[config.mk]
export PLATFORM = ihp-sg13g2
export DESIGN_NAME = mem_dump_reader_flat
export DESIGN_NICKNAME = d
export VERILOG_FILES = /design/src/rtl/mem_dump_reader_pkg.sv /design/src/rtl/mem_dump_reader_if.sv /design/src/rtl/mem_dump_reader.sv /design/src/flat_wrapper.sv
export SDC_FILE = /design/constraint.sdc
export NUM_CORES = 1
export LEC_CHECK = 0
export BUFFER_PORTS_ARGS = -buffer_cell sg13g2_buf_2
export CAP_MARGIN = 20
export CORE_ASPECT_RATIO = 1.25
export CORE_MARGIN = 25
export CORE_UTILIZATION = 48
export CTS_CLUSTER_DIAMETER = 30
export DETAILED_ROUTE_END_ITERATION = 7
export PLACE_DENSITY = 0.88
export SLEW_MARGIN = 20
export SYNTH_ARGS = -nofsm -noshare
export SYNTH_HDL_FRONTEND = slang
export SYNTH_SLANG_ARGS = --single-unit
[constraint.sdc]
create_clock -name clk -period 1.3 [get_ports clk]
set_input_delay 0.325 -clock clk [delete_from_list [all_inputs] [get_ports clk]]
set_output_delay 0.325 -clock clk [all_outputs]
set_load 0.03 [all_outputs]
[src/rtl/mem_dump_reader_pkg.sv]
// Shared definitions for the data-memory dump reader.
// Holds the FSM state encoding, the word stride and the default widths.
package mem_dump_pkg;

    localparam int DEF_ADDR_W  = 32;
    localparam int DEF_CNT_W   = 16;
    localparam int WORD_STRIDE = 4;

    typedef enum logic [1:0] {
        IDLE,
        FETCH,
        PRESENT,
        FINISH
    } dumpState_t;

    function automatic logic isWordAligned(input logic [1:0] adrLsb);
        return adrLsb == 2'b00;
    endfunction

endpackage

[src/rtl/mem_dump_reader_if.sv]
// Data-memory read port and dump stream bundled between the reader and its surroundings.
// The master side is the reader; the slave side is the memory/consumer.
interface mem_dump_reader_if
    import mem_dump_pkg::*;
#(
    parameter int ADDR_W = DEF_ADDR_W
) ();

    logic              mem_rd_en;
    logic [ADDR_W-1:0] mem_adr;
    logic [31:0]       mem_rdata;
    logic              dump_valid;
    logic              dump_ready;
    logic [31:0]       dump_data;
    logic [ADDR_W-1:0] dump_adr;

    modport master (
        output mem_rd_en,
        output mem_adr,
        input  mem_rdata,
        output dump_valid,
        input  dump_ready,
        output dump_data,
        output dump_adr
    );

    modport slave (
        input  mem_rd_en,
        input  mem_adr,
        output mem_rdata,
        input  dump_valid,
        output dump_ready,
        input  dump_data,
        input  dump_adr
    );

endinterface

[src/rtl/mem_dump_reader.sv]
// Streams a block of 32-bit words out of data memory, one word per two cycles.
// Borrows the data-memory address only while fetching; the top level muxes it in.
module mem_dump_reader
    import mem_dump_pkg::*;
#(
    parameter int ADDR_W = DEF_ADDR_W,
    parameter int CNT_W  = DEF_CNT_W
) (
    input  logic               clk,
    input  logic               reset,
    input  logic               start,
    input  logic [ADDR_W-1:0]  base_adr,
    input  logic [CNT_W-1:0]   word_count,
    mem_dump_reader_if.master  bus,
    output logic               busy,
    output logic               done,
    output logic               err
);

    dumpState_t        state;
    dumpState_t        nextState;
    logic [ADDR_W-1:0] curAdr;
    logic [CNT_W-1:0]  remaining;
    logic [31:0]       dumpData;
    logic [ADDR_W-1:0] dumpAdr;
    logic              errPulse;
    logic              zeroDone;

    logic acceptStart;
    logic rejectStart;
    logic emptyStart;
    logic handshake;

    always_comb begin
        nextState   = state;
        acceptStart = 1'b0;
        rejectStart = 1'b0;
        emptyStart  = 1'b0;
        handshake   = 1'b0;
        case (state)
            IDLE: begin
                if (start) begin
                    if (!isWordAligned(base_adr[1:0])) begin
                        rejectStart = 1'b1;
                    end else if (word_count == '0) begin
                        emptyStart = 1'b1;
                    end else begin
                        acceptStart = 1'b1;
                        nextState   = FETCH;
                    end
                end
            end
            FETCH: nextState = PRESENT;
            PRESENT: begin
                if (bus.dump_ready) begin
                    handshake = 1'b1;
                    nextState = (remaining == CNT_W'(1)) ? FINISH : FETCH;
                end
            end
            FINISH:  nextState = IDLE;
            default: nextState = IDLE;
        endcase
    end

    always_ff @(posedge clk) begin
        if (reset) begin
            state     <= IDLE;
            curAdr    <= '0;
            remaining <= '0;
            dumpData  <= '0;
            dumpAdr   <= '0;
            errPulse  <= 1'b0;
            zeroDone  <= 1'b0;
        end else begin
            state    <= nextState;
            errPulse <= rejectStart;
            zeroDone <= emptyStart;
            if (acceptStart) begin
                curAdr    <= base_adr;
                remaining <= word_count;
            end
            // Memory read data is combinational from curAdr, so capture it at the end of FETCH.
            if (state == FETCH) begin
                dumpData <= bus.mem_rdata;
                dumpAdr  <= curAdr;
            end
            // The last word leaves curAdr and remaining untouched; counting down stops at 1.
            if (handshake && remaining != CNT_W'(1)) begin
                remaining <= remaining - CNT_W'(1);
                curAdr    <= curAdr + ADDR_W'(WORD_STRIDE);
            end
        end
    end

    assign bus.mem_rd_en  = (state == FETCH);
    assign bus.mem_adr    = curAdr;
    assign bus.dump_valid = (state == PRESENT);
    assign bus.dump_data  = dumpData;
    assign bus.dump_adr   = dumpAdr;
    assign busy           = (state != IDLE);
    assign done           = (state == FINISH) || zeroDone;
    assign err            = errPulse;

endmodule

[src/flat_wrapper.sv]
// flat-port wrapper written by rule: the top's interface ports become plain ports
module mem_dump_reader_flat import mem_dump_pkg::*;
#(
    parameter int ADDR_W = DEF_ADDR_W,
    parameter int CNT_W  = DEF_CNT_W
)
  (clk, reset, start, base_adr, word_count, busy, done, err, bus_mem_rd_en, bus_mem_adr, bus_mem_rdata, bus_dump_valid, bus_dump_ready, bus_dump_data, bus_dump_adr);
  mem_dump_reader_if #(.ADDR_W(ADDR_W)) bus_i ();
  input  logic clk;
  input  logic reset;
  input  logic start;
  input  logic [ADDR_W-1:0] base_adr;
  input  logic [CNT_W-1:0] word_count;
  output logic busy;
  output logic done;
  output logic err;
  output wire logic [$bits(bus_i.mem_rd_en)-1:0] bus_mem_rd_en;
  output wire logic [$bits(bus_i.mem_adr)-1:0] bus_mem_adr;
  input wire logic [$bits(bus_i.mem_rdata)-1:0] bus_mem_rdata;
  output wire logic [$bits(bus_i.dump_valid)-1:0] bus_dump_valid;
  input wire logic [$bits(bus_i.dump_ready)-1:0] bus_dump_ready;
  output wire logic [$bits(bus_i.dump_data)-1:0] bus_dump_data;
  output wire logic [$bits(bus_i.dump_adr)-1:0] bus_dump_adr;
  assign bus_mem_rd_en = bus_i.mem_rd_en;
  assign bus_mem_adr = bus_i.mem_adr;
  assign bus_i.mem_rdata = bus_mem_rdata;
  assign bus_dump_valid = bus_i.dump_valid;
  assign bus_i.dump_ready = bus_dump_ready;
  assign bus_dump_data = bus_i.dump_data;
  assign bus_dump_adr = bus_i.dump_adr;
  mem_dump_reader #(.ADDR_W(ADDR_W), .CNT_W(CNT_W)) u_core (.clk(clk), .reset(reset), .start(start), .base_adr(base_adr), .word_count(word_count), .bus(bus_i), .busy(busy), .done(done), .err(err));
endmodule
[ihp-sg13g2_excerpts/config.mk]
# Some lines of ihp-sg13g2/config.mk
# A value set with ?= is a default, which the design's own settings replace.
export DONT_USE_CELLS += \
sg13g2_lgcp_1 \
sg13g2_sighold \
sg13g2_slgcp_1 \
sg13g2_dfrbp_2
export MIN_ROUTING_LAYER    ?= Metal2
export MAX_ROUTING_LAYER    ?= Metal5
[ihp-sg13g2_excerpts/tech.lef]
# Some lines of ihp-sg13g2/lef/sg13g2_tech.lef
LAYER Metal2
  TYPE ROUTING ;
  DIRECTION VERTICAL ;
  PITCH 0.48 ;
  WIDTH 0.20 ;
END Metal2
LAYER Metal3
  TYPE ROUTING ;
  DIRECTION HORIZONTAL ;
  PITCH 0.42 ;
  WIDTH 0.20 ;
END Metal3
LAYER Metal4
  TYPE ROUTING ;
  DIRECTION VERTICAL ;
  PITCH 0.48 ;
  WIDTH 0.20 ;
END Metal4
LAYER Metal5
  TYPE ROUTING ;
  DIRECTION HORIZONTAL ;
  PITCH 0.42 ;
  WIDTH 0.20 ;
END Metal5
# Some lines of ihp-sg13g2/lef/sg13g2_stdcell.lef
SITE CoreSite
  CLASS CORE ;
  SIZE 0.48 BY 3.78 ;
END CoreSite
[ihp-sg13g2_excerpts/setRC.tcl]
# Some lines of ihp-sg13g2/setRC.tcl
# kohm/um and pF/um, for estimates until the routed wires are extracted.
set_layer_rc -layer Metal2 -resistance 2.53519E-03 -capacitance 1.69121E-04
set_layer_rc -layer Metal3 -resistance 1.54329E-03 -capacitance 1.82832E-04
set_layer_rc -layer Metal4 -resistance 6.31424E-04 -capacitance 1.66454E-04
set_layer_rc -layer Metal5 -resistance 6.84051E-04 -capacitance 8.57431E-05
set_wire_rc -signal -resistance 2.07259E-03 -capacitance 1.73072E-04
set_wire_rc -clock -resistance 2.48603E-03 -capacitance 1.44812E-04
[ihp-sg13g2_excerpts/cells.lib]
/* Excerpt of the cell library that the flow read, with its values unchanged. It holds, for a
   selection of cell families, the type with the most total area after synthesis of the first run.
   It also covers part of the worst setup path after layout of the first run. Some of that path's
   arcs have their delay table, in full. Other cells, attributes and tables are omitted. */
/* ihp-sg13g2/lib/sg13g2_stdcell_typ_1p20V_25C.lib */
library (sg13g2_stdcell_typ_1p20V_25C) {
  delay_model : table_lookup;
  capacitive_load_unit (1,pf);
  leakage_power_unit : "1pW";
  time_unit : "1ns";
  voltage_unit : "1V";
  input_threshold_pct_fall : 50;
  input_threshold_pct_rise : 50;
  nom_temperature : 25;
  nom_voltage : 1.2;
  output_threshold_pct_fall : 50;
  output_threshold_pct_rise : 50;
  slew_lower_threshold_pct_fall : 20;
  slew_lower_threshold_pct_rise : 20;
  slew_upper_threshold_pct_fall : 80;
  slew_upper_threshold_pct_rise : 80;
  operating_conditions (sg13g2_stdcell_typ_1p20V_25C) {
    process : 1;
    temperature : 25;
    voltage : 1.2;
  }
  lu_table_template (TIMING_DELAY_7x7ds1) {
    variable_1 : input_net_transition;
    variable_2 : total_output_net_capacitance;
  }
  cell (sg13g2_a21oi_1) {
    area : 9.072;
    cell_leakage_power : 114.477;
    pin (Y) {
      direction : "output";
      function : "!((A1*A2)+B1)";
    }
    pin (A1) {
      direction : "input";
      capacitance : 0.00301392;
    }
    pin (A2) {
      direction : "input";
      capacitance : 0.00304949;
    }
    pin (B1) {
      direction : "input";
      capacitance : 0.00287829;
    }
  }
  cell (sg13g2_and2_2) {
    area : 10.8864;
    pin (X) {
      direction : "output";
      function : "(A*B)";
      timing () {
        related_pin : "A";
        timing_sense : positive_unate;
        timing_type : combinational;
        cell_fall (TIMING_DELAY_7x7ds1) {
          index_1 ("0.0186, 0.0966, 0.174, 0.3294, 0.6408, 1.263, 2.5074");
          index_2 ("0.001, 0.0468, 0.078, 0.1296, 0.216, 0.36, 0.6");
          values ( \
            "0.0697202, 0.133796, 0.169138, 0.226703, 0.322643, 0.482358, 0.748029", \
            "0.107872, 0.173003, 0.208541, 0.266091, 0.36202, 0.521536, 0.787212", \
            "0.134047, 0.201221, 0.236696, 0.294344, 0.390263, 0.549864, 0.815429", \
            "0.172151, 0.244054, 0.279942, 0.337329, 0.433132, 0.592437, 0.85808", \
            "0.225193, 0.306963, 0.342876, 0.400576, 0.49614, 0.654882, 0.919966", \
            "0.291678, 0.388663, 0.427727, 0.486373, 0.580926, 0.737878, 1.00277", \
            "0.375154, 0.493895, 0.537541, 0.598657, 0.694231, 0.852727, 1.11755" \
          );
        }
      }
    }
    pin (A) {
      direction : "input";
      capacitance : 0.00253864;
    }
    pin (B) {
      direction : "input";
      capacitance : 0.00255322;
    }
  }
  cell (sg13g2_buf_2) {
    area : 9.072;
    pin (X) {
      direction : "output";
      function : "A";
      timing () {
        related_pin : "A";
        timing_sense : positive_unate;
        timing_type : combinational;
        cell_rise (TIMING_DELAY_7x7ds1) {
          index_1 ("0.0186, 0.0966, 0.174, 0.3294, 0.6408, 1.263, 2.5074");
          index_2 ("0.001, 0.0468, 0.078, 0.1296, 0.216, 0.36, 0.6");
          values ( \
            "0.0560683, 0.126202, 0.169967, 0.241918, 0.362315, 0.562233, 0.895548", \
            "0.0935084, 0.164723, 0.20844, 0.280341, 0.400506, 0.601202, 0.934418", \
            "0.117733, 0.190429, 0.234213, 0.306203, 0.42641, 0.626761, 0.960431", \
            "0.152792, 0.229717, 0.272788, 0.344359, 0.46425, 0.664215, 0.997503", \
            "0.200937, 0.287749, 0.330368, 0.401223, 0.520785, 0.719891, 1.05289", \
            "0.26609, 0.368462, 0.411913, 0.48229, 0.601108, 0.800279, 1.13212", \
            "0.354724, 0.48041, 0.528316, 0.600564, 0.719995, 0.917843, 1.24889" \
          );
        }
      }
    }
    pin (A) {
      direction : "input";
      capacitance : 0.00261926;
    }
  }
  cell (sg13g2_dfrbpq_1) {
    area : 48.9888;
    cell_leakage_power : 510.516;
    pin (Q) {
      direction : "output";
      function : "IQ";
    }
    pin (CLK) {
      direction : "input";
      capacitance : 0.00276968;
    }
    pin (D) {
      direction : "input";
      capacitance : 0.00141962;
    }
    pin (RESET_B) {
      direction : "input";
      capacitance : 0.00508666;
    }
    ff (IQ,IQN) {
      clear : "RESET_B'";
      clocked_on : "CLK";
      next_state : "D";
    }
  }
  cell (sg13g2_nand2_1) {
    area : 7.2576;
    cell_leakage_power : 81.2456;
    pin (Y) {
      direction : "output";
      function : "!(A*B)";
    }
    pin (A) {
      direction : "input";
      capacitance : 0.00288593;
    }
    pin (B) {
      direction : "input";
      capacitance : 0.00297812;
    }
  }
}
# The excerpt's cells in the synthesized netlist of the first run

Cells by type:

| cell type        | number | area of all instances (um^2) |
|---|---|---|
| dfrbpq_1         | 116    | 5682.7 |
| nand2_1          | 154    | 1117.7 |
| a21oi_1          | 109    | 988.8 |
| buf_2            | 10     | 90.7 |
| other types (31) | 271    | 2601.1 |
| all cells        | 660    | 10481.0 |

# Cell delays on the worst setup path of the routed design of the first run

Extracted parasitics: loads include the wires, and delays are computed at the effective capacitance, not at the whole load.

Path type: register to register
Launch clock arrival: 0.3571 ns

Arc by arc:

| cell type | pins   | edge in and out | wire delay to the input (ns) | input slew (ns) | output load (pF) | arc delay (ns) |
|---|---|---|---|---|---|---|
| dfrbpq_2  | CLK->Q | rise->fall      | 0.0000                       | 0.0240          | 0.0156           | 0.1891 |
| nor4_2    | B->Y   | fall->rise      | 0.0002                       | 0.0368          | 0.0117           | 0.1768 |
| and3_1    | B->X   | rise->rise      | 0.0002                       | 0.1559          | 0.0101           | 0.1786 |
| buf_2     | A->X   | rise->rise      | 0.0001                       | 0.0598          | 0.0100           | 0.0897 |
| a21oi_2   | A2->Y  | rise->fall      | 0.0000                       | 0.0329          | 0.0353           | 0.1196 |
| buf_8     | A->X   | fall->fall      | 0.0004                       | 0.1173          | 0.0302           | 0.1172 |
| and2_2    | A->X   | fall->fall      | 0.0005                       | 0.0297          | 0.0150           | 0.0947 |
| a22oi_1   | B2->Y  | fall->rise      | 0.0002                       | 0.0379          | 0.0134           | 0.1298 |
| a21oi_2   | A2->Y  | rise->fall      | 0.0002                       | 0.1462          | 0.0051           | 0.0906 |

Data arrival time: 1.5452 ns
Data required time: 1.5349 ns
Path slack: -0.0103 ns

==> metrics.csv, run 1 <==
metric,value,unit
yosysTopAreaCell,dfrbpq_1,
tap-cell-count,0,
wl_metal4,1.46,mm
io-pin-count,185,
metal2_length,16.2,mm
syn_inst,660,
grt_setup_unrepaired,true,
root_buffer,buf_8,
via_count,6332,
period_share,1.01,
antenna_left,0,
dr.first_iter.drc_count,425,
port_buffers,184,
coreArea,21400,um^2
rows,43,
fin_area,16200,um^2
final-setup-viol-count,3,
fillers,945,
setup_ws,-0.0103,ns
die-area,39200,um^2
worst_slew_pin_slew,0.249,ns
syn2layout_area_growth,54.4,%
finalHoldViolations,0,
vdd.ir_drop.worst,0.0310,V
antenna_found_initial,0,
nets,1227,
grt_pass1_wl,43.7,mm
synth_top_area_share,0.542,
cts_max_level,5,
die_x,182,um
grt.total_usage,0.0979,
start_kind,flip-flop,
cp.required,1.53,ns
start_util,0.490,
end_kind,flip-flop,
place_area,14000,um^2
drt-pass1-iter-count,5,
utilization,0.757,
synth_area,10500,um^2
leakage,448,nW
ys_seq_elements,116,
min_path_type,in2reg,
die_h,215,um
totalWireLength,29.7,mm
overflow,0,
grt_max_degree,17,
tns,-0.0157,ns
ys_types,35,
clk_pin_slew,0.02,ns
cts_tree,built,
post_drt_wl_per_cell,25.7,um
crit_fanout,7,
wl_metal3,11.9,mm
max_slew_margin,0.901,
layout-drive-gt1-share,0.312,
synth-seq-area-share,0.542,
finalMaxSlewViolations,0,
grt_pass1_vias,6178,
cts_buffers,49,
postCtsHoldBufs,0,
drc,0,
maxCapViolCount,0,
avgViaCountPerCell,5.49,
synthTopCellsByArea,"dfrbpq_1 (54%), nand2_1 (11%), a21oi_1 (9.4%), nor2_1 (2.6%), nor3_1 (2.5%)",
status,"finished, violations left",
drv_fanout,1,
finClkSkew,0.00596,ns
clk_latency,0.36,ns
syn_area_per_cell,15.9,um^2
violations,"max-fanout violations, negative setup slack",
fmax,0.763,GHz
pwr_density_cell,668,nW/um^2
yosysWarnings,1,
clock_path_buffers,3,
gp_congestion,0.585,
path_class,reg2reg,
period_needed,1.31,ns
clkSinkCount,116,
detailed_place_hpwl,22.8,mm
arrival,1.55,ns
diodes,0,
==> registers in the layout, summed over array words and instances, names as in the netlist <==
register,cells
u_core.bus.dump_adr,32
u_core.bus.dump_data,32
u_core.bus.mem_adr,32
u_core.err,1
u_core.remaining,16
u_core.state,2
u_core.zeroDone,1
==> where the power goes <==
group	switching (mW)	internal (mW)
Clock	1.44	3.67
Combinational	0.403	0.288
Sequential	0.0393	4.97
==> what timing repair did <==
action                     CTS  global route
setup buffers                4            27
pin swaps                    9            38
resized for setup           12            63
setup endpoints to repair   34            81
==> cells in the mapped netlist, drive strengths merged <==
cell and count:
a21o 8, nor2b 5, and4 6, nand2b 11, nand3 17, tiehi 1
a22oi 21, o21ai 22, nand3b 6, buf 48, and3 2, nand4 7
a221oi 4, a21oi 111, or4 1, nor3 32, nor4 15, and2 9
nand2 155, nor2 39, or2 1, mux2 4, inv 19, dfrbpq 116
==> area by class of cell <==
type                            count  area [um^2]  area share
Sequential cell                   116         5720       0.354
Multi-Input combinational cell    476         4480       0.277
Timing Repair Buffer              365         3460       0.214
Clock buffer                       50         1510      0.0934
Tie cell                          116          842      0.0520
Inverter                           19          105     0.00650
Clock inverter                     12         65.3     0.00404
==> through the flow <==
step | total power [mW] | setup WS (ns) | hold slack, ns | instances
final | 10.8 | -0.0103 | 0.137 | 1154
after global routing | 11.1 | -0.0899 | 0.109 | 1154
after CTS | 10.8 | -0.0158 | 0.111 | 1129
after detailed placement | 5.65 | -0.344 | 0.286 | 1064
after global placement | 5.64 | -0.319 | 0.279 | 1064
after floorplan | 5.34 | -0.0588 | 0.274 | 775
==> cells in the final DEF (no fill, tap or decap), types with 2 or more instances in the layout <==
cell type  instances
o21ai_1           22
nor3_2             8
nor4_1             6
inv_1             30
dfrbpq_2          23
a21oi_2           13
a21o_1             7
nor3_1            24
nor4_2             9
nand3b_1           6
buf_2            213
buf_8             51
and2_1             8
nor2b_1            3
nor2b_2            2
mux2_1             3
nand2_2            4
nor2_1            32
nor2_2             7
nand2b_1          11
and4_1             6
a21oi_1           98
tiehi            116
a22oi_1           21
nand3_1           17
nand4_1            7
a221oi_1           4
nand2_1          151
buf_1            126
buf_16            18
dfrbpq_1          93
buf_4              7
==> cells by family (layout without fill, tap and decap cells) <==
| group | count (synthesis) | after routing | share of synthesized area |
|---|---|---|---|
| AND/OR/NAND/NOR | 306 | 306 | 0.247 |
| AO/OA/AOI/OAI | 166 | 166 | 0.153 |
| flip-flops | 116 | 116 | 0.542 |
| buffers and inverters | 67 | 446 | 0.0500 |
| multiplexers | 4 | 4 | 0.00710 |
| other | 1 | 116 | 0.000692 |
==> critical path, stage by stage (launching register included) <==
cell      delay [ns]
dfrbpq_2        0.19
nor4_2          0.18
and3_1          0.18
buf_2           0.09
a21oi_2         0.12
buf_8           0.12
and2_2          0.09
a22oi_1         0.13
a21oi_2         0.09
==> routing by layer <==
layer   part of all wire  track usage
Metal2              0.55        0.265
Metal3              0.40        0.139
Metal4             0.049      0.00325
Metal5           0.00091            0
==> worst paths after layout <==
check,start,endpoint,slack [ns],cells past startpoint
worst max-delay path,u_core.remaining[5],u_core.bus.mem_adr[31],-0.01,8
worst min-delay path,bus_mem_rdata[15],u_core.bus.dump_data[15],0.14,3
worst max register to register,u_core.remaining[5],u_core.bus.mem_adr[31],-0.01,8
worst min register to register,u_core.state[0],u_core.state[0],0.28,1
(Power assumes the default switching activity.)
==> run 2: changes to the inputs <==
Settings changed: ABC_AREA set to 1, CORE_UTILIZATION 48 to 47, PLACE_DENSITY 0.88 to 0.86.
==> metrics.csv, run 2 <==
metric,value,unit,change
crit_path_top_delay_cell,dfrbpq_2,,unchanged
synthTopCellsByArea,"dfrbpq_1 (56%), a21oi_1 (10%), o21ai_1 (8.0%), inv_1 (5.2%), buf_1 (2.9%)",,"was dfrbpq_1 (54%), nand2_1 (11%), a21oi_1 (9.4%), nor2_1 (2.6%), nor3_1 (2.5%)"
antenna_left,0,,unchanged
synth-seq-area-share,0.556,,was 0.542
synth_top_area_share,0.556,,was 0.542
die-area,39100,um^2,was 39200 um^2
grt.total_usage,0.111,,was 0.0979
vdd.ir_drop.worst,0.0137,V,was 0.0310 V
power,11.4,mW,was 10.8 mW
diodes,0,,unchanged
status,"finished, violations left",,unchanged
drv_fanout,1,,unchanged
syn_area_per_cell,15.8,um^2,was 15.9 um^2
clkSinkCount,116,,unchanged
worst_slew_pin_slew,0.275,ns,was 0.249 ns
layout-drive-gt1-share,0.326,,was 0.312
grt_pass1_wl,48.2,mm,was 43.7 mm
cts_max_level,5,,unchanged
cts_buffers,49,,unchanged
grt_max_degree,17,,unchanged
path_cells,nand2_2 -> nor3_2 -> buf_2 -> nand2_2 -> nor2_2 -> nand4_1 -> nor2_1 -> buf_1 -> nand2_2 -> nor4_2 -> nand2_2 -> nor2_2 -> nand4_1 -> nor2_1 -> nand2_1 -> nor2_1 -> inv_1 -> nand2_1 -> nand3_1 -> a21oi_1,,was nor4_2 -> and3_1 -> buf_2 -> a21oi_2 -> buf_8 -> and2_2 -> a22oi_1 -> a21oi_2
finalMaxSlewViolations,0,,unchanged
stdcell_count,1211,,was 1154
hold_path.startpoint,bus_mem_rdata[9],,was bus_mem_rdata[15]
ys_types,28,,was 35
path_class,reg2reg,,unchanged
period_share,1.66,,was 1.01
avgViaCountPerCell,5.74,,was 5.49
detailed_place_hpwl,21.6,mm,was 22.8 mm
clock_path_buffers,3,,unchanged
pre_cts_slack,-0.680,ns,was -0.344 ns
whs,0.121,ns,was 0.137 ns
slowest_delay,0.19,ns,about the same
clk_latency,0.37,ns,was 0.36 ns
clk_pin_slew,0.02,ns,about the same
violations,"max-fanout violations, negative setup slack",,unchanged
fmax,0.464,GHz,was 0.763 GHz
antenna_found_initial,0,,unchanged
io-pin-count,185,,unchanged
cp.required,1.53,ns,about the same
dr.first_iter.drc_count,544,,was 425
maxCapViolCount,0,,unchanged
finClkSkew,0.00955,ns,was 0.00596 ns
utilization,0.790,,was 0.757
syn2layout_area_growth,64.7,%,was 54.4%
yosysTopAreaCell,dfrbpq_1,,unchanged
crit_top_cell,nand2_2,,was a21oi_2
port_buffers,184,,unchanged
rows,43,,unchanged
cp_top_family,simple AND/OR/NAND/NOR gates,,unchanged
placed_cells,1082,,was 1064
postCtsHoldBufs,0,,unchanged
leakage,447,nW,was 448 nW
overflow,0,,unchanged
finalHoldViolations,0,,unchanged
ys_seq_elements,116,,unchanged
start_util,0.480,,was 0.490
end_kind,flip-flop,,unchanged
totalWireLength,34.8,mm,was 29.7 mm
start_kind,flip-flop,,unchanged
ys_top_cells_by_count,"dfrbpq_1 (116), a21oi_1 (113), inv_1 (97)",,"was nand2_1 (154), dfrbpq_1 (116), a21oi_1 (109)"
period_needed,2.16,ns,was 1.31 ns
startpoint,u_core.bus.mem_adr[3],,was u_core.remaining[5]
arrival,2.39,ns,was 1.55 ns
final_cell_mix,"buf_2 (212), buf_1 (184), tiehi (116)",,"was buf_2 (213), nand2_1 (151), buf_1 (126)"
coreArea,21300,um^2,was 21400 um^2
via_count,6957,,was 6332
setup_ws,-0.857,ns,was -0.0103 ns
synth_area,10200,um^2,was 10500 um^2
place_area,13900,um^2,was 14000 um^2
yosysWarnings,1,,unchanged
cts_tree,built,,unchanged
die_x,182,um,about the same
final_common_cell,buf_2,,unchanged
r2r-start,u_core.bus.mem_adr[3],,was u_core.remaining[5]
crit_fanout,3,,was 7
syn_inst,648,,was 660
nets,1284,,was 1227
tns,-18.65,ns,was -0.0157 ns
post_drt_wl_per_cell,28.8,um,was 25.7 um
max_slew_margin,0.891,,was 0.901
grt_pass1_vias,6584,,was 6178
grt_setup_unrepaired,true,,unchanged
yosysMostFrequentCell,dfrbpq_1,,was nand2_1
root_buffer,buf_8,,unchanged
tap-cell-count,0,,unchanged
drt-pass1-iter-count,5,,unchanged
die_h,215,um,about the same
min_path_type,in2reg,,unchanged
ys.flop_type,dfrbpq_1,,unchanged
path_buf_inv,3,,was 2
drc,0,,unchanged
pwr_density_cell,679,nW/um^2,was 668 nW/um^2
fin_area,16800,um^2,was 16200 um^2
gp_congestion,0.557,,was 0.585
final-setup-viol-count,46,,was 3
==> run 2: cell count changes after synthesis, sizes merged, moves of 6 or more <==
cell and change:
nand2 -116, o21ai +68, nand2b -9, nor3 -19, and2 -8, and4 -6, inv +80
==> run 2: final timing paths <==
check        cells past startpoint  slack [ns]                      end
max reg2reg                     20       -0.86   u_core.bus.mem_adr[24]
max                             20       -0.86   u_core.bus.mem_adr[24]
min                              3        0.12  u_core.bus.dump_data[9]
min reg2reg                      2        0.33    u_core.bus.mem_adr[1]
==> run 2: area by class of cell <==
cell class	instances	area, um^2
sequential	116	5700
fill	762	4480
timing repair buffer	429	4170
multi-input combinational	389	3950
clock buffer	50	1510
tie	116	842
inverter	99	582
clock inverter	12	65.3
==> run 2: what timing repair did <==
action                                  4_1_cts  5_1_grt
setup buffers                                65       32
endpoints found under the setup margin       47       50
endpoints found under the hold margin         0        0
resized for setup                            73       62
pin swaps                                    30       36
==> run 2: worst reg2reg max path: stages, from the launching register on <==
cell and delay, ns:
dfrbpq_2 0.19, nand2_2 0.06, nor3_2 0.12, buf_2 0.12
nand2_2 0.06, nor2_2 0.08, nand4_1 0.16, nor2_1 0.14
buf_1 0.12, nand2_2 0.06, nor4_2 0.14, nand2_2 0.08
nor2_2 0.08, nand4_1 0.12, nor2_1 0.10, nand2_1 0.08
nor2_1 0.07, inv_1 0.06, nand2_1 0.04, nand3_1 0.09
a21oi_1 0.08
==> run 2: power by group <==
part / internal, mW / switching, mW / total [mW]
clock network: 3.68 / 1.52 / 5.19
registers: 5.06 / 0.0713 / 5.14
logic: 0.429 / 0.662 / 1.09
==> run 2: kinds of logic (layout without fill, tap and decap cells) <==
| group | Yosys count | count (layout) | synth area share |
|---|---|---|---|
| compound gates | 241 | 241 | 0.225 |
| simple gates | 142 | 142 | 0.124 |
| buf+inv | 142 | 590 | 0.0851 |
| flops | 116 | 116 | 0.556 |
| xor+xnor | 6 | 6 | 0.00853 |
| other cells | 1 | 116 | 0.000711 |
==> run 2: layer usage <==
| layer | vias to the layer above | wire [um] | track usage |
|---|---|---|---|
| Metal1 | 3301 | - | - |
| Metal2 | 3253 | 18800 | 0.312 |
| Metal3 | 403 | 12500 | 0.142 |
| Metal4 | 0 | 3480 | 0.0128 |
| Metal5 | - | 0 | 0 |
